--- config.mk ---
export PLATFORM = asap7
export DESIGN_NAME = lap_stopwatch
export DESIGN_NICKNAME = d
export VERILOG_FILES = /design/src/rtl/stopwatch_pkg.sv /design/src/rtl/bcd_digit.sv /design/src/rtl/lap_stopwatch.sv
export SDC_FILE = /design/constraint.sdc
export NUM_CORES = 1
export LEC_CHECK = 0
export ABC_CLOCK_PERIOD_IN_PS = 310
export BUFFER_PORTS_ARGS = -buffer_cell BUFx2_ASAP7_75t_R
export CAP_MARGIN = 5
export CORE_MARGIN = 1.5
export CORE_UTILIZATION = 48
export CORNER = BC
export DETAILED_ROUTE_END_ITERATION = 6
export GPL_TIMING_DRIVEN = 0
export HOLD_SLACK_MARGIN = 12.0
export PLACE_DENSITY = 0.67
export SYNTH_ARGS = -nofsm -noshare
export SYNTH_HDL_FRONTEND = slang
export SYNTH_SLANG_ARGS = --single-unit
export TNS_END_PERCENT = 1
--- constraint.sdc ---
# times in ps, capacitances in fF
create_clock -name clk -period 310 [get_ports clk]
set_clock_uncertainty 20 [all_clocks]
set_input_delay 15.5 -clock clk [delete_from_list [all_inputs] [get_ports clk]]
set_output_delay 15.5 -clock clk [all_outputs]
set_load 1 [all_outputs]
--- src/rtl/stopwatch_pkg.sv ---
// Shared types and constants for the lap stopwatch: FSM states, BCD limit
// and active-low seven-segment codes (g..a, bit 0 = segment a).
package stopwatch_pkg;

  typedef enum logic [1:0] {
    IDLE  = 2'd0,
    RUN   = 2'd1,
    PAUSE = 2'd2,
    LAP   = 2'd3
  } sw_state_e;

  localparam logic [3:0] BCD_MAX = 4'd9;

  localparam logic [6:0] SEG_0     = 7'h40;
  localparam logic [6:0] SEG_1     = 7'h79;
  localparam logic [6:0] SEG_2     = 7'h24;
  localparam logic [6:0] SEG_3     = 7'h30;
  localparam logic [6:0] SEG_4     = 7'h19;
  localparam logic [6:0] SEG_5     = 7'h12;
  localparam logic [6:0] SEG_6     = 7'h02;
  localparam logic [6:0] SEG_7     = 7'h78;
  localparam logic [6:0] SEG_8     = 7'h00;
  localparam logic [6:0] SEG_9     = 7'h10;
  localparam logic [6:0] SEG_BLANK = 7'h7F;

  function automatic logic [6:0] seg_decode(input logic [3:0] d);
    case (d)
      4'd0:    return SEG_0;
      4'd1:    return SEG_1;
      4'd2:    return SEG_2;
      4'd3:    return SEG_3;
      4'd4:    return SEG_4;
      4'd5:    return SEG_5;
      4'd6:    return SEG_6;
      4'd7:    return SEG_7;
      4'd8:    return SEG_8;
      4'd9:    return SEG_9;
      default: return SEG_BLANK;
    endcase
  endfunction

endpackage

--- src/rtl/bcd_digit.sv ---
// One BCD digit of the stopwatch chain; q_next is exposed so the display
// register can be loaded on the same edge as the digit itself.
module bcd_digit
  import stopwatch_pkg::*;
(
  input  logic       clk,
  input  logic       reset,
  input  logic       inc_in,
  input  logic       clear,
  output logic [3:0] q,
  output logic [3:0] q_next,
  output logic       carry_out
);

  assign carry_out = inc_in & (q == BCD_MAX);

  always_comb begin
    q_next = q;
    if (clear)
      q_next = 4'd0;
    else if (inc_in)
      q_next = (q == BCD_MAX) ? 4'd0 : q + 4'd1;
  end

  always_ff @(posedge clk) begin
    if (reset)
      q <= 4'd0;
    else
      q <= q_next;
  end

endmodule

--- src/rtl/lap_stopwatch.sv ---
// N-digit BCD stopwatch with lap freeze, clear-from-pause and sticky overflow.
// Define LAP_STOPWATCH_SEG_EN to add the active-low seg_out decoders.
module lap_stopwatch
  import stopwatch_pkg::*;
#(
  parameter int CLK_FREQ_HZ = 50000000,
  parameter int TICK_HZ     = 10,
  parameter int DIGITS      = 3
) (
  input  logic                  clk,
  input  logic                  reset,
  input  logic                  start_stop,
  input  logic                  lap,
  output logic [4*DIGITS-1:0]   bcd_out,
  output logic                  running,
  output logic                  lap_active,
  output logic                  overflow
`ifdef LAP_STOPWATCH_SEG_EN
  ,
  output logic [7*DIGITS-1:0]   seg_out
`endif
);

  localparam int TICKS = CLK_FREQ_HZ / TICK_HZ;
  localparam int CNT_W = (TICKS > 1) ? $clog2(TICKS) : 1;

  sw_state_e           state;
  logic                ss_prev, lap_prev;
  logic                ss_rise, lap_rise;
  logic                counting, tick, pause_clear;
  logic [CNT_W-1:0]    tick_cnt;
  logic [4*DIGITS-1:0] digits_q, digits_next, lap_q;
  logic [DIGITS:0]     inc;

  // The previous-level registers follow the buttons even during reset, so a
  // button held through reset is seen as already high and does not fire.
  always_ff @(posedge clk) begin
    ss_prev  <= start_stop;
    lap_prev <= lap;
  end

  assign ss_rise     = start_stop & ~ss_prev;
  assign lap_rise    = lap & ~lap_prev;
  assign counting    = (state == RUN) || (state == LAP);
  assign tick        = counting && (tick_cnt == CNT_W'(TICKS - 1));
  assign pause_clear = (state == PAUSE) && lap_rise && !ss_rise;
  assign inc[0]      = tick;

  always_ff @(posedge clk) begin
    if (reset || pause_clear)
      tick_cnt <= '0;
    else if (counting)
      tick_cnt <= tick ? '0 : tick_cnt + 1'b1;
  end

  generate
    for (genvar k = 0; k < DIGITS; k++) begin : g_digit
      bcd_digit u_digit (
        .clk       (clk),
        .reset     (reset),
        .inc_in    (inc[k]),
        .clear     (pause_clear),
        .q         (digits_q[4*k +: 4]),
        .q_next    (digits_next[4*k +: 4]),
        .carry_out (inc[k+1])
      );
    end
  endgenerate

  // A carry out of the top digit means every digit was 9 on a tick.
  always_ff @(posedge clk) begin
    if (reset || pause_clear)
      overflow <= 1'b0;
    else if (inc[DIGITS])
      overflow <= 1'b1;
  end

  always_ff @(posedge clk) begin
    if (reset) begin
      state      <= IDLE;
      running    <= 1'b0;
      lap_active <= 1'b0;
      lap_q      <= '0;
      bcd_out    <= '0;
    end else begin
      bcd_out <= digits_next;
      case (state)
        IDLE: begin
          if (ss_rise) begin
            state   <= RUN;
            running <= 1'b1;
          end
        end
        RUN: begin
          if (ss_rise) begin
            state   <= PAUSE;
            running <= 1'b0;
          end else if (lap_rise) begin
            state      <= LAP;
            lap_active <= 1'b1;
            lap_q      <= digits_q;
            bcd_out    <= digits_q;
          end
        end
        LAP: begin
          if (ss_rise) begin
            state      <= PAUSE;
            running    <= 1'b0;
            lap_active <= 1'b0;
          end else if (lap_rise) begin
            state      <= RUN;
            lap_active <= 1'b0;
          end else begin
            bcd_out <= lap_q;
          end
        end
        PAUSE: begin
          if (ss_rise) begin
            state   <= RUN;
            running <= 1'b1;
          end else if (lap_rise) begin
            state <= IDLE;
          end
        end
        default: state <= IDLE;
      endcase
    end
  end

`ifdef LAP_STOPWATCH_SEG_EN
  generate
    for (genvar s = 0; s < DIGITS; s++) begin : g_seg
      assign seg_out[7*s +: 7] = seg_decode(bcd_out[4*s +: 4]);
    end
  endgenerate
`endif

endmodule

# After elaboration in Yosys (flattened, before gate mapping)
# Index checks and enable logic that the tools add are counted.
# totals
regBits	66
input_bits	4
out_inout_bits	15
elab_cells	84
# op_classes
add_sub_neg	4
eq_ne	15
muxes	31
bitwise_logic	8
reduce_logical	14
# ops
op	n
12-bit 2-to-1 mux	4
4-bit 2-to-1 mux	9
12-bit case mux with 2 select lines	1
23-bit by 1-bit adder with 23-bit output, second input constant	1
23-bit == test, second input constant	1
23-bit 2-to-1 mux	1
2-bit 2-to-1 mux	7
4-bit by 1-bit adder with 4-bit output, second input constant	3
4-bit == test, second input constant	3
3-bit != test, second input constant	3
2-bit case mux with 4 select lines	1
4-bit AND reduction	2
1-bit 2-to-1 mux	6
2-bit != test, second input constant	3
1-bit bitwise AND	5
2-bit == test, second input constant	2
2-bit by 1-bit != test with 1-bit output, second input constant	2
1-bit case mux with 2 select lines	2
2-bit OR reduction	2
1-bit logical AND	3
1-bit inverter	3
3-bit AND reduction	1
2-bit by 1-bit == test with 1-bit output, second input constant	1
2-bit logical NOT	1
other kinds (4)	5

# Depth between registers and ports, before layout
# Gate-level depths: netlist of run 1.
# logic_depth
word_depth	10
mapped_depth	9

# By module
# From an unflattened synthesis of run 1, not the netlist that was laid out.
# hier_totals
hier_cells	368
hier_area_um2	47.677
# by_module_without_submodules
module	n_inst	cells_per_inst	area_each_um2	seq_area_each_um2
lap_stopwatch	1	266	35.298	15.746
bcd_digit	3	34	4.126	1.166

# Worst setup path after synthesis of run 1
# OpenSTA, ideal clock, no wires.
# synth_path
path_kind	register to register
from	register tick_cnt[0]
to	register tick_cnt[21]
setup_time_ps	15.0
arrival_ps	259.3
required_time_ps	275.0
slack_ps	15.7
path_stages_with_launch	9
path_buffers	2
period_less_slack_ps	294.3
cell_sequence	DFFHQNx1 -> OR5x1 -> BUFx6f -> OR5x1 -> BUFx3 -> OR5x1 -> OR3x2 -> XOR2x2 -> AND2x2
# synth_between
elab_chain_cells	3
word_cells_on_any_way	4
classes_between	1 x add/sub; 1 x eq/ne; 1 x mux; 1 x reduce/logical
# synth_rtl
element	line	rtl
start: declaration	lap_stopwatch.sv:31	logic [CNT_W-1:0] tick_cnt;
start signal: assignment	lap_stopwatch.sv:53	tick_cnt <= tick ? '0 : tick_cnt + 1'b1;
parallel branches: the longest is 2 deep, another holds 23-bit by 1-bit adder with 23-bit output	n/a	
23-bit 2-to-1 mux *	lap_stopwatch.sv:53	
# Every way passes the cells marked *.
# A chain may end at the register's enable or synchronous reset.

# Worst setup path in the final report of run 1
# layout_path
from	register tick_cnt[1]
to	register tick_cnt[21]
# The elaborated chain is that of the path after synthesis.

==> results of run 1 <==
==> logic make-up (layout without fill, tap and decap cells) <==
group / count (synthesis) / after routing / share of synthesized area [%]
xor+xnor: 11 / 11 / 3.87
flops: 66 / 66 / 41.9
compound gates: 79 / 79 / 20.4
buf+inv: 53 / 106 / 6.57
simple gates: 132 / 132 / 27.3
==> state kept, by name, summed over array words and instances, names as in the netlist <==
register           flops
lap_active             1
bcd_out               12
lap_prev               1
state                  2
overflow               1
lap_q                 12
running                1
ss_prev                1
tick_cnt              23
g_digit.u_digit.q     12
==> synthesized netlist by cell type (all sizes together) <==
master	instances	share of area [%]
OA22	6	1.9
AO21	10	1.9
XOR2	5	1.7
OR2	7	1.4
OR5	6	1.5
OAI22	8	2.5
OR4	12	2.7
OA21	12	2.7
NOR3	2	0.70
AO22	3	0.86
OAI21	12	3.0
AO32	2	0.51
AOI211	1	0.38
AND3	24	4.6
AND4	8	1.8
OA31	1	0.48
AND5	2	0.51
NAND3	2	0.70
AND2	17	3.2
OR3	15	3.2
BUF	20	3.4
OA211	13	3.3
DFFHQN	66	42
NOR2	6	1.1
AOI21	11	2.8
NAND2	31	5.9
XNOR2	6	2.1
INV	33	3.1
==> worst paths after layout <==
check               from      endpoint  slack, ps  cells past startpoint
max reg2reg  tick_cnt[1]  tick_cnt[21]         11                      8
max          tick_cnt[1]  tick_cnt[21]         11                      8
min                reset    bcd_out[9]         16                      7
min reg2reg     overflow      overflow         18                      1
==> worst min-delay path: cells and delay by family <==
| family | cells | cell delay (ps) |
|---|---|---|
| buffers and inverters | 5 | 61 |
| AO/OA/AOI/OAI | 2 | 19 |
==> where the power goes <==
group          switching, mW  internal [mW]  total [mW]
clock                  0.139         0.0971       0.236
combinational         0.0216         0.0201      0.0418
sequential           0.00394          0.325       0.329
==> metal layers <==
layer	up-vias	global-route usage [%]	part of all wire (%)	wire, um
M1	1290	-	-	-
M2	1780	14.9	42	356
M3	134	13.0	49	416
M4	21	2.06	6.7	57
M5	0	1.62	2.0	17
M6	0	0	0	0
M7	-	0	0	0
==> timing repair <==
item / CTS / global route
hold buffers: 18 / 0
endpoints found under the setup margin: 0 / 1
hold endpoints to repair: 20 / 0
setup buffers: 0 / 1
==> cells in the final DEF, fill, tap and decap left out, types with 8 or more instances in the layout <==
cell type / synthesis / layout
DFFHQNx1: 66 / 66
BUFx2: 16 / 61
INVx1: 33 / 33
NAND2x1: 31 / 31
AND3x1: 23 / 23
AND2x2: 17 / 17
OA211x2: 13 / 13
OR4x1: 12 / 12
OAI21x1: 12 / 12
OA21x2: 12 / 12
OR3x1: 11 / 11
AOI21x1: 11 / 11
AO21x1: 10 / 10
AND4x1: 8 / 8
OAI22x1: 8 / 8
==> area by class of cell <==
type / count / share of cell area, %
buffer: 20 / 3.01
clock buffer: 10 / 2.09
clock inverter: 6 / 1.09
inverter: 33 / 2.76
multi-input combinational: 222 / 45.2
sequential: 66 / 36.7
tap: 70 / 3.90
timing repair buffer: 37 / 5.18
==> through the flow <==
| stage | total power [mW] | worst slack [ps] | hold slack, ps |
|---|---|---|---|
| after floorplan | 0.372 | 15.7 | -13.7 |
| after global placement | 0.378 | 8.66 | -0.900 |
| after detailed placement | 0.378 | 7.86 | -0.739 |
| after CTS | 0.608 | 7.80 | 13.9 |
| after global routing | 0.620 | 2.39 | 15.2 |
| final | 0.607 | 11.2 | 15.9 |
==> flow_metrics.tcl, run 1 <==
set metrics [dict create \
    rows 35 \
    detail-route-antenna-nets 0 \
    placed_cell_area_sq_um 49.3 \
    dp_hpwl_um 597 \
    ys_ff_latch 66 \
    worst_path_most_repeated_cell "OR5x1" \
    end_kind "register" \
    clkTransAtPathRegs_ps 31 \
    cp.required_ps 330 \
    cap_violations 0 \
    setup_viol 0 \
    arrival_ps 319 \
    area.sequential_sq_um 19.2 \
    ir_drop_uv 3530 \
    postCtsResizedCells 0 \
    overflow 0 \
    cts_buffer_depth 2 \
    die_w_um 12.8 \
    vias 3225 \
    die_y_um 12.8 \
    slowest_delay_ps 47 \
    drc 0 \
    n_fill_cell 494 \
    fin_crit_ps 299 \
    p_per_area_nw_per_um2 11600 \
    critPathTopFamily "simple AND/OR/NAND/NOR gates" \
    insertion_delay_ps 49 \
    rsz0062_at_grt "no" \
    drt_first_pass_iters 4 \
    tritoncts "done" \
    cp-start-kind "register" \
    relSlewSlack_pct 82.7 \
    syn_nets 345 \
    pin_count 19 \
    wirelength_um 847 \
    cts_made_buffers 9 \
    port_buffers 18 \
    cp_num_buf_inv 2 \
    status "finished clean" \
    netlist_area_sq_um 46.0 \
    layout-drive-gt1-share_pct 36.5 \
    multi_input_area_sq_um 23.7 \
    critical_path.max_fanout 8 \
    crit_type "register to register" \
    place_congestion 0.587 \
    post-route-period-util_pct 96.4 \
    finalSetupTns_ps 0 \
    track_usage_pct 6.49 \
    first_global_vias 3021 \
    yosys_warnings 1 \
    grt_pass1_wl_um 1380 \
    finalHoldViolCount 0 \
    synthCells 341 \
    slew_viol_final 0 \
    syn_avg_cell_area_sq_um 0.135 \
    cp_cell_sequence "OR5x1 > BUFx6f > OR5x1 > BUFx3 > OR5x1 > OR3x2 > XOR2x2 > AND2x2" \
    coreArea_sq_um 91.9 \
    min-delay-path-class "input port to register" \
    final_util_pct 57.0 \
    diodes 0 \
    stdcell_count 464 \
    fmax_mhz 3350 \
    via_per_inst 6.95 \
    initial_utilization_pct 50.0 \
    drt_iter0_drc 62 \
    die-area_sq_um 163 \
    finalInstanceArea_sq_um 52.4 \
    dp.cells 429 \
    synth_seq_area_share_pct 41.9 \
    grt_max_degree 14 \
    cts_sinks 66 \
    nNetsFinal 393 \
    ys_types 35 \
    worst_path_max_delay_cell "DFFHQNx1" \
    power.leakage_nw 33.6 \
    area_growth_pct 14.0 \
    wl_per_cell_um 1.83 \
    cts_htree_levels 3 \
    root_buffer "BUFx2" \
    worst_pin_slew_ps 55.4 \
]
Note: power is estimated with default switching activity, not from simulation.
==> run 2, diff against run 1 <==
==> constraint.sdc (replaced) <==
# times in ps, capacitances in fF
create_clock -name clk -period 310 [get_ports clk]
set_clock_uncertainty 20 [all_clocks]
set_input_delay 46.5 -clock clk [delete_from_list [all_inputs] [get_ports clk]]
set_output_delay 46.5 -clock clk [all_outputs]
set_load 1 [all_outputs]
==> run 2 against run 1 <==
Compared with the run above:
- clock power hardly changed
- critical endpoint unchanged
- combinational power is 6.5% lower
- die area stayed put
- critical path depth stayed put
- non-clock buffer count is 9 lower
- cell count is 1.9% lower
- register-to-register slack hardly changed
==> flow_metrics.tcl, run 2 (synthesis gave the netlist of run 1 again) <==
set metrics [dict create \
    cts_buffer_depth 2 \
    crit_start "tick_cnt[1]" \
    finalSetupTns_ps 0 \
    cp.required_ps 330 \
    dp_hpwl_um 597 \
    wirelength_um 832 \
    die_y_um 12.8 \
    arrival_ps 319 \
    coreArea_sq_um 91.9 \
    vias 3109 \
    cts_htree_levels 3 \
    largest_register_ffs 23 \
    status "finished clean" \
    layout-drive-gt1-share_pct 35.1 \
    cts_made_buffers 9 \
    pin_count 19 \
    r2r-start "tick_cnt[1]" \
    area_growth_pct 12.5 \
    die_w_um 12.8 \
    top_register "tick_cnt" \
    n_fill_cell 492 \
    initial_utilization_pct 50.0 \
    drc 0 \
    worst_pin_slew_ps 55.4 \
    post-route-period-util_pct 96.5 \
    end_kind "register" \
    via_per_inst 6.83 \
    finalHoldViolCount 0 \
    drt_first_pass_iters 4 \
    layout_commonest_cell "DFFHQNx1" \
    root_buffer "BUFx2" \
    nNetsFinal 384 \
    min-delay-path-class "register to register" \
    cp-start-kind "register" \
    wl_m2_um 351 \
    slew_viol_final 0 \
    clkTransAtPathRegs_ps 32 \
    ir_drop_uv 3550 \
    drt_iter0_drc 91 \
    port_buffers 18 \
    grt_pass1_wl_um 1360 \
    rsz0062_at_grt "no" \
    wl_per_cell_um 1.83 \
    detail-route-antenna-nets 0 \
    cap_violations 0 \
    hp-start "overflow" \
    rows 35 \
    first_global_vias 2960 \
    route.m3.wl_um 408 \
    cts_sinks 66 \
    critical_path.max_fanout 8 \
    crit_type "register to register" \
    postCtsResizedCells 0 \
    power.leakage_nw 33.2 \
    fin_crit_ps 299 \
    place_congestion 0.587 \
    overflow 0 \
    p_per_area_nw_per_um2 11700 \
    dr_wl_m4_um 54 \
    relSlewSlack_pct 82.7 \
    grt_max_degree 14 \
    fmax_mhz 3340 \
    mostFrequentLayoutCells "DFFHQNx1, BUFx2, INVx1" \
    diodes 0 \
    setup_viol 0 \
    finalPower_mw 0.605 \
    die-area_sq_um 163 \
    tritoncts "done" \
    insertion_delay_ps 49 \
    track_usage_pct 6.38 \
]
## run 2: changes by cell type in the layout (fill, tap and decap cells not counted)
| cell | previous run | this run |
|---|---|---|
| BUFx2 | 61 | 52 |
## run 2: layer usage
layer	GRT usage (%)	part of all wire, %
M2	14.6	42
M3	12.7	49
M4	2.06	6.5
M5	1.62	2.0
M6	0	0
M7	0	0
## run 2: metrics by stage
stage                     utilization [%]  hold slack, ps  setup slack (ps)  cells  area [sq um]
final                                56.3            17.8              10.7    455          51.7
after global routing                 56.3            18.0              2.31    455          51.7
after CTS                            56.1            12.3              7.80    453          51.6
after detailed placement             53.7            16.9              7.86    429          49.3
after global placement               53.7            16.3              8.66    429          49.3
after floorplan                         -            15.3              15.7    341          46.0
## run 2: where the power goes
part | total, mW | internal (mW) | switching (mW)
Clock | 0.237 | 0.0971 | 0.140
Sequential | 0.329 | 0.325 | 0.00391
Combinational | 0.0391 | 0.0182 | 0.0208
## run 2: cell type report
type / instances / area, sq um / area share (%)
Tap cell: 70 / 2.04 / 3.95
Multi-Input combinational cell: 222 / 23.7 / 45.8
Sequential cell: 66 / 19.2 / 37.2
Inverter: 33 / 1.44 / 2.79
Clock buffer: 10 / 1.09 / 2.11
Clock inverter: 6 / 0.569 / 1.10
Buffer: 20 / 1.57 / 3.04
Timing Repair Buffer: 28 / 2.06 / 3.98
## run 2: worst paths after layout
path	depth (start not counted)	endpoint	slack, ps
max	8	tick_cnt[21]	11
min	1	overflow	18
max reg2reg	8	tick_cnt[21]	11
min reg2reg	1	overflow	18
## run 2: critical path, cell delays in order (launching register included)
cell and delay [ps]:
DFFHQNx1 47, OR5x1 34, BUFx6f 17, OR5x1 33
BUFx3 19, OR5x1 44, OR3x2 33, XOR2x2 26
AND2x2 14
## run 2: timing repair
| item | CTS | global route |
|---|---|---|
| hold buffers | 8 | 1 |
| hold endpoints to repair | 9 | 1 |
| setup buffers | 0 | 1 |
| endpoints found under the setup margin | 0 | 1 |
==> run 3, diff against run 2 <==
ABC_AREA = 1   (was not set)
==> run 3 against run 2 <==
Compared with the run above:
- count of clock-buffer cells in the layout is 5 higher
- die area is 16% higher
- via count is 15% higher
- cell count increased by 25%
- flip-flop and latch count is the same
- largest power group unchanged
==> flow_metrics.tcl, run 3 <==
set metrics [dict create \
    first_global_vias 3464 \
    diodes 0 \
    cp.required_ps 325 \
    finalPower_mw 0.683 \
    ys_types 34 \
    rsz0062_at_grt "no" \
    yosysMostFrequentCell "DFFHQNx1" \
    yosys-top-cells-area "DFFHQNx1, NAND2x1, AOI21x1" \
    largest_register_ffs 23 \
    top_register "tick_cnt" \
    layout-drive-gt1-share_pct 30.0 \
    fmax_mhz 4330 \
    final_util_pct 55.3 \
    insertion_delay_ps 47 \
    p_per_area_nw_per_um2 10900 \
    mostFrequentLayoutCells "DFFHQNx1, NAND2x1, INVx1" \
    overflow 0 \
    die_y_um 13.8 \
    post-route-period-util_pct 74.5 \
    status "finished clean" \
    track_usage_pct 6.40 \
    cp-start-kind "register" \
    end_kind "register" \
    postCtsResizedCells 0 \
    setup_viol 0 \
    rows 39 \
    rrSetupSlack_ps 79 \
    postSynth.asyncResetShare_pct 0 \
    syn_nets 455 \
    finalHoldViolCount 0 \
    netlist.area_leader.share_pct 34.4 \
    grt_pass1_wl_um 1610 \
    clkTransAtPathRegs_ps 17 \
    cts_htree_levels 3 \
    min-delay-path-class "input port to register" \
    tritoncts "done" \
    nNetsFinal 492 \
    netlist_area_sq_um 56.0 \
    area_growth_pct 11.7 \
    wl_per_cell_um 1.66 \
    coreArea_sq_um 113 \
    place_ws_ps 72.7 \
    wirelength_um 946 \
    pin_count 19 \
    place_congestion 0.519 \
    cap_violations 0 \
    power.leakage_nw 40.9 \
    synthCells 451 \
    cts_made_buffers 9 \
    post-cts-setup-buffers 0 \
    ir_drop_uv 4890 \
    fin_crit_ps 231 \
    crit_type "register to register" \
    syn_avg_cell_area_sq_um 0.124 \
    arrival_ps 245 \
    reg2reg_depth 11 \
    synth-main-ff-cell "DFFHQNx1" \
    layout_commonest_cell "DFFHQNx1" \
    worst_pin_slew_ps 49.6 \
    via_per_inst 6.23 \
    synth.largest_area_cell "DFFHQNx1" \
    finalSetupTns_ps 0 \
    vias 3560 \
    drt_iter0_drc 68 \
    layout_setup_ws_ps 79.1 \
    initial_utilization_pct 49.5 \
    die_w_um 13.8 \
    ys_ff_latch 66 \
    finalHoldWorstSlack_ps 15.6 \
    synth_seq_area_share_pct 34.4 \
    cts_buffer_depth 2 \
    min_path_cells 4 \
    drt_first_pass_iters 3 \
    relSlewSlack_pct 84.5 \
    slew_viol_final 0 \
    detail-route-antenna-nets 0 \
    dp_hpwl_um 740 \
    die-area_sq_um 190 \
    cts_sinks 66 \
    drc 0 \
    port_buffers 17 \
    grt_max_degree 12 \
    critical_path.max_fanout 5 \
    root_buffer "BUFx4" \
    synthTopCellsByCount "DFFHQNx1, NAND2x1, INVx1" \
    yosys_warnings 1 \
]
-- run 3: layout make-up --
class | instances | area [sq um]
Clock buffer | 15 | 2.33
Sequential cell | 66 | 19.2
Buffer | 17 | 2.00
Tap cell | 78 | 2.27
Fill cell | 610 | 50.6
Clock inverter | 1 | 0.0729
Multi-Input combinational cell | 295 | 31.3
Inverter | 73 | 3.40
Timing Repair Buffer | 26 | 1.90
-- run 3: kinds of logic after synthesis --
group | share of synthesized area [%]
flops | 34.4
compound gates | 16.7
simple gates | 37.8
buf+inv | 9.64
xor+xnor | 1.43
-- run 3: routing by layer --
layer	vias up	GRT usage, %	wire, um
M1	1512	-	-
M2	1941	15.1	421
M3	89	12.1	451
M4	18	2.24	54
M5	0	1.83	18
M6	0	0	0
M7	-	0	0
-- run 3: critical path, stage by stage, from the launching register on --
cell and delay, ps:
DFFHQNx1 51, INVx1 22, NOR2x1 14, NAND2x1 16, NOR2x1 14, NAND2x2 14, NOR2x1 11, NAND2x1 14
NOR2x1 11, AOI21x1 14, OAI21x1 9, AOI21x1 10
-- run 3: timing repair --
item | in CTS | in global routing
hold endpoints to repair | 7 | 0
endpoints found under the setup margin | 0 | 0
hold buffers | 9 | 0
-- run 3: worst paths after layout --
check,startpoint,to
worst max register to register,tick_cnt[7],bcd_out[6]
worst min-delay path,start_stop,ss_prev
worst max-delay path,tick_cnt[7],bcd_out[6]
worst min register to register,tick_cnt[3],tick_cnt[3]
-- run 3: per-stage QoR --
stage          instances  instance area, sq um
3_5_place_dp         546                  59.5
4_1_cts              571                  62.5
5_1_grt              571                  62.5
6_report             571                  62.5
3_3_place_gp         546                  59.5
2_1_floorplan        451                  56.0
-- run 3: power by group --
part	leakage, nW	switching, mW	internal [mW]	total (mW)
Sequential	10.9	0.00220	0.322	0.324
Combinational	28.0	0.0243	0.0161	0.0404
Clock	2.09	0.122	0.197	0.319
Total	40.9	0.148	0.535	0.683
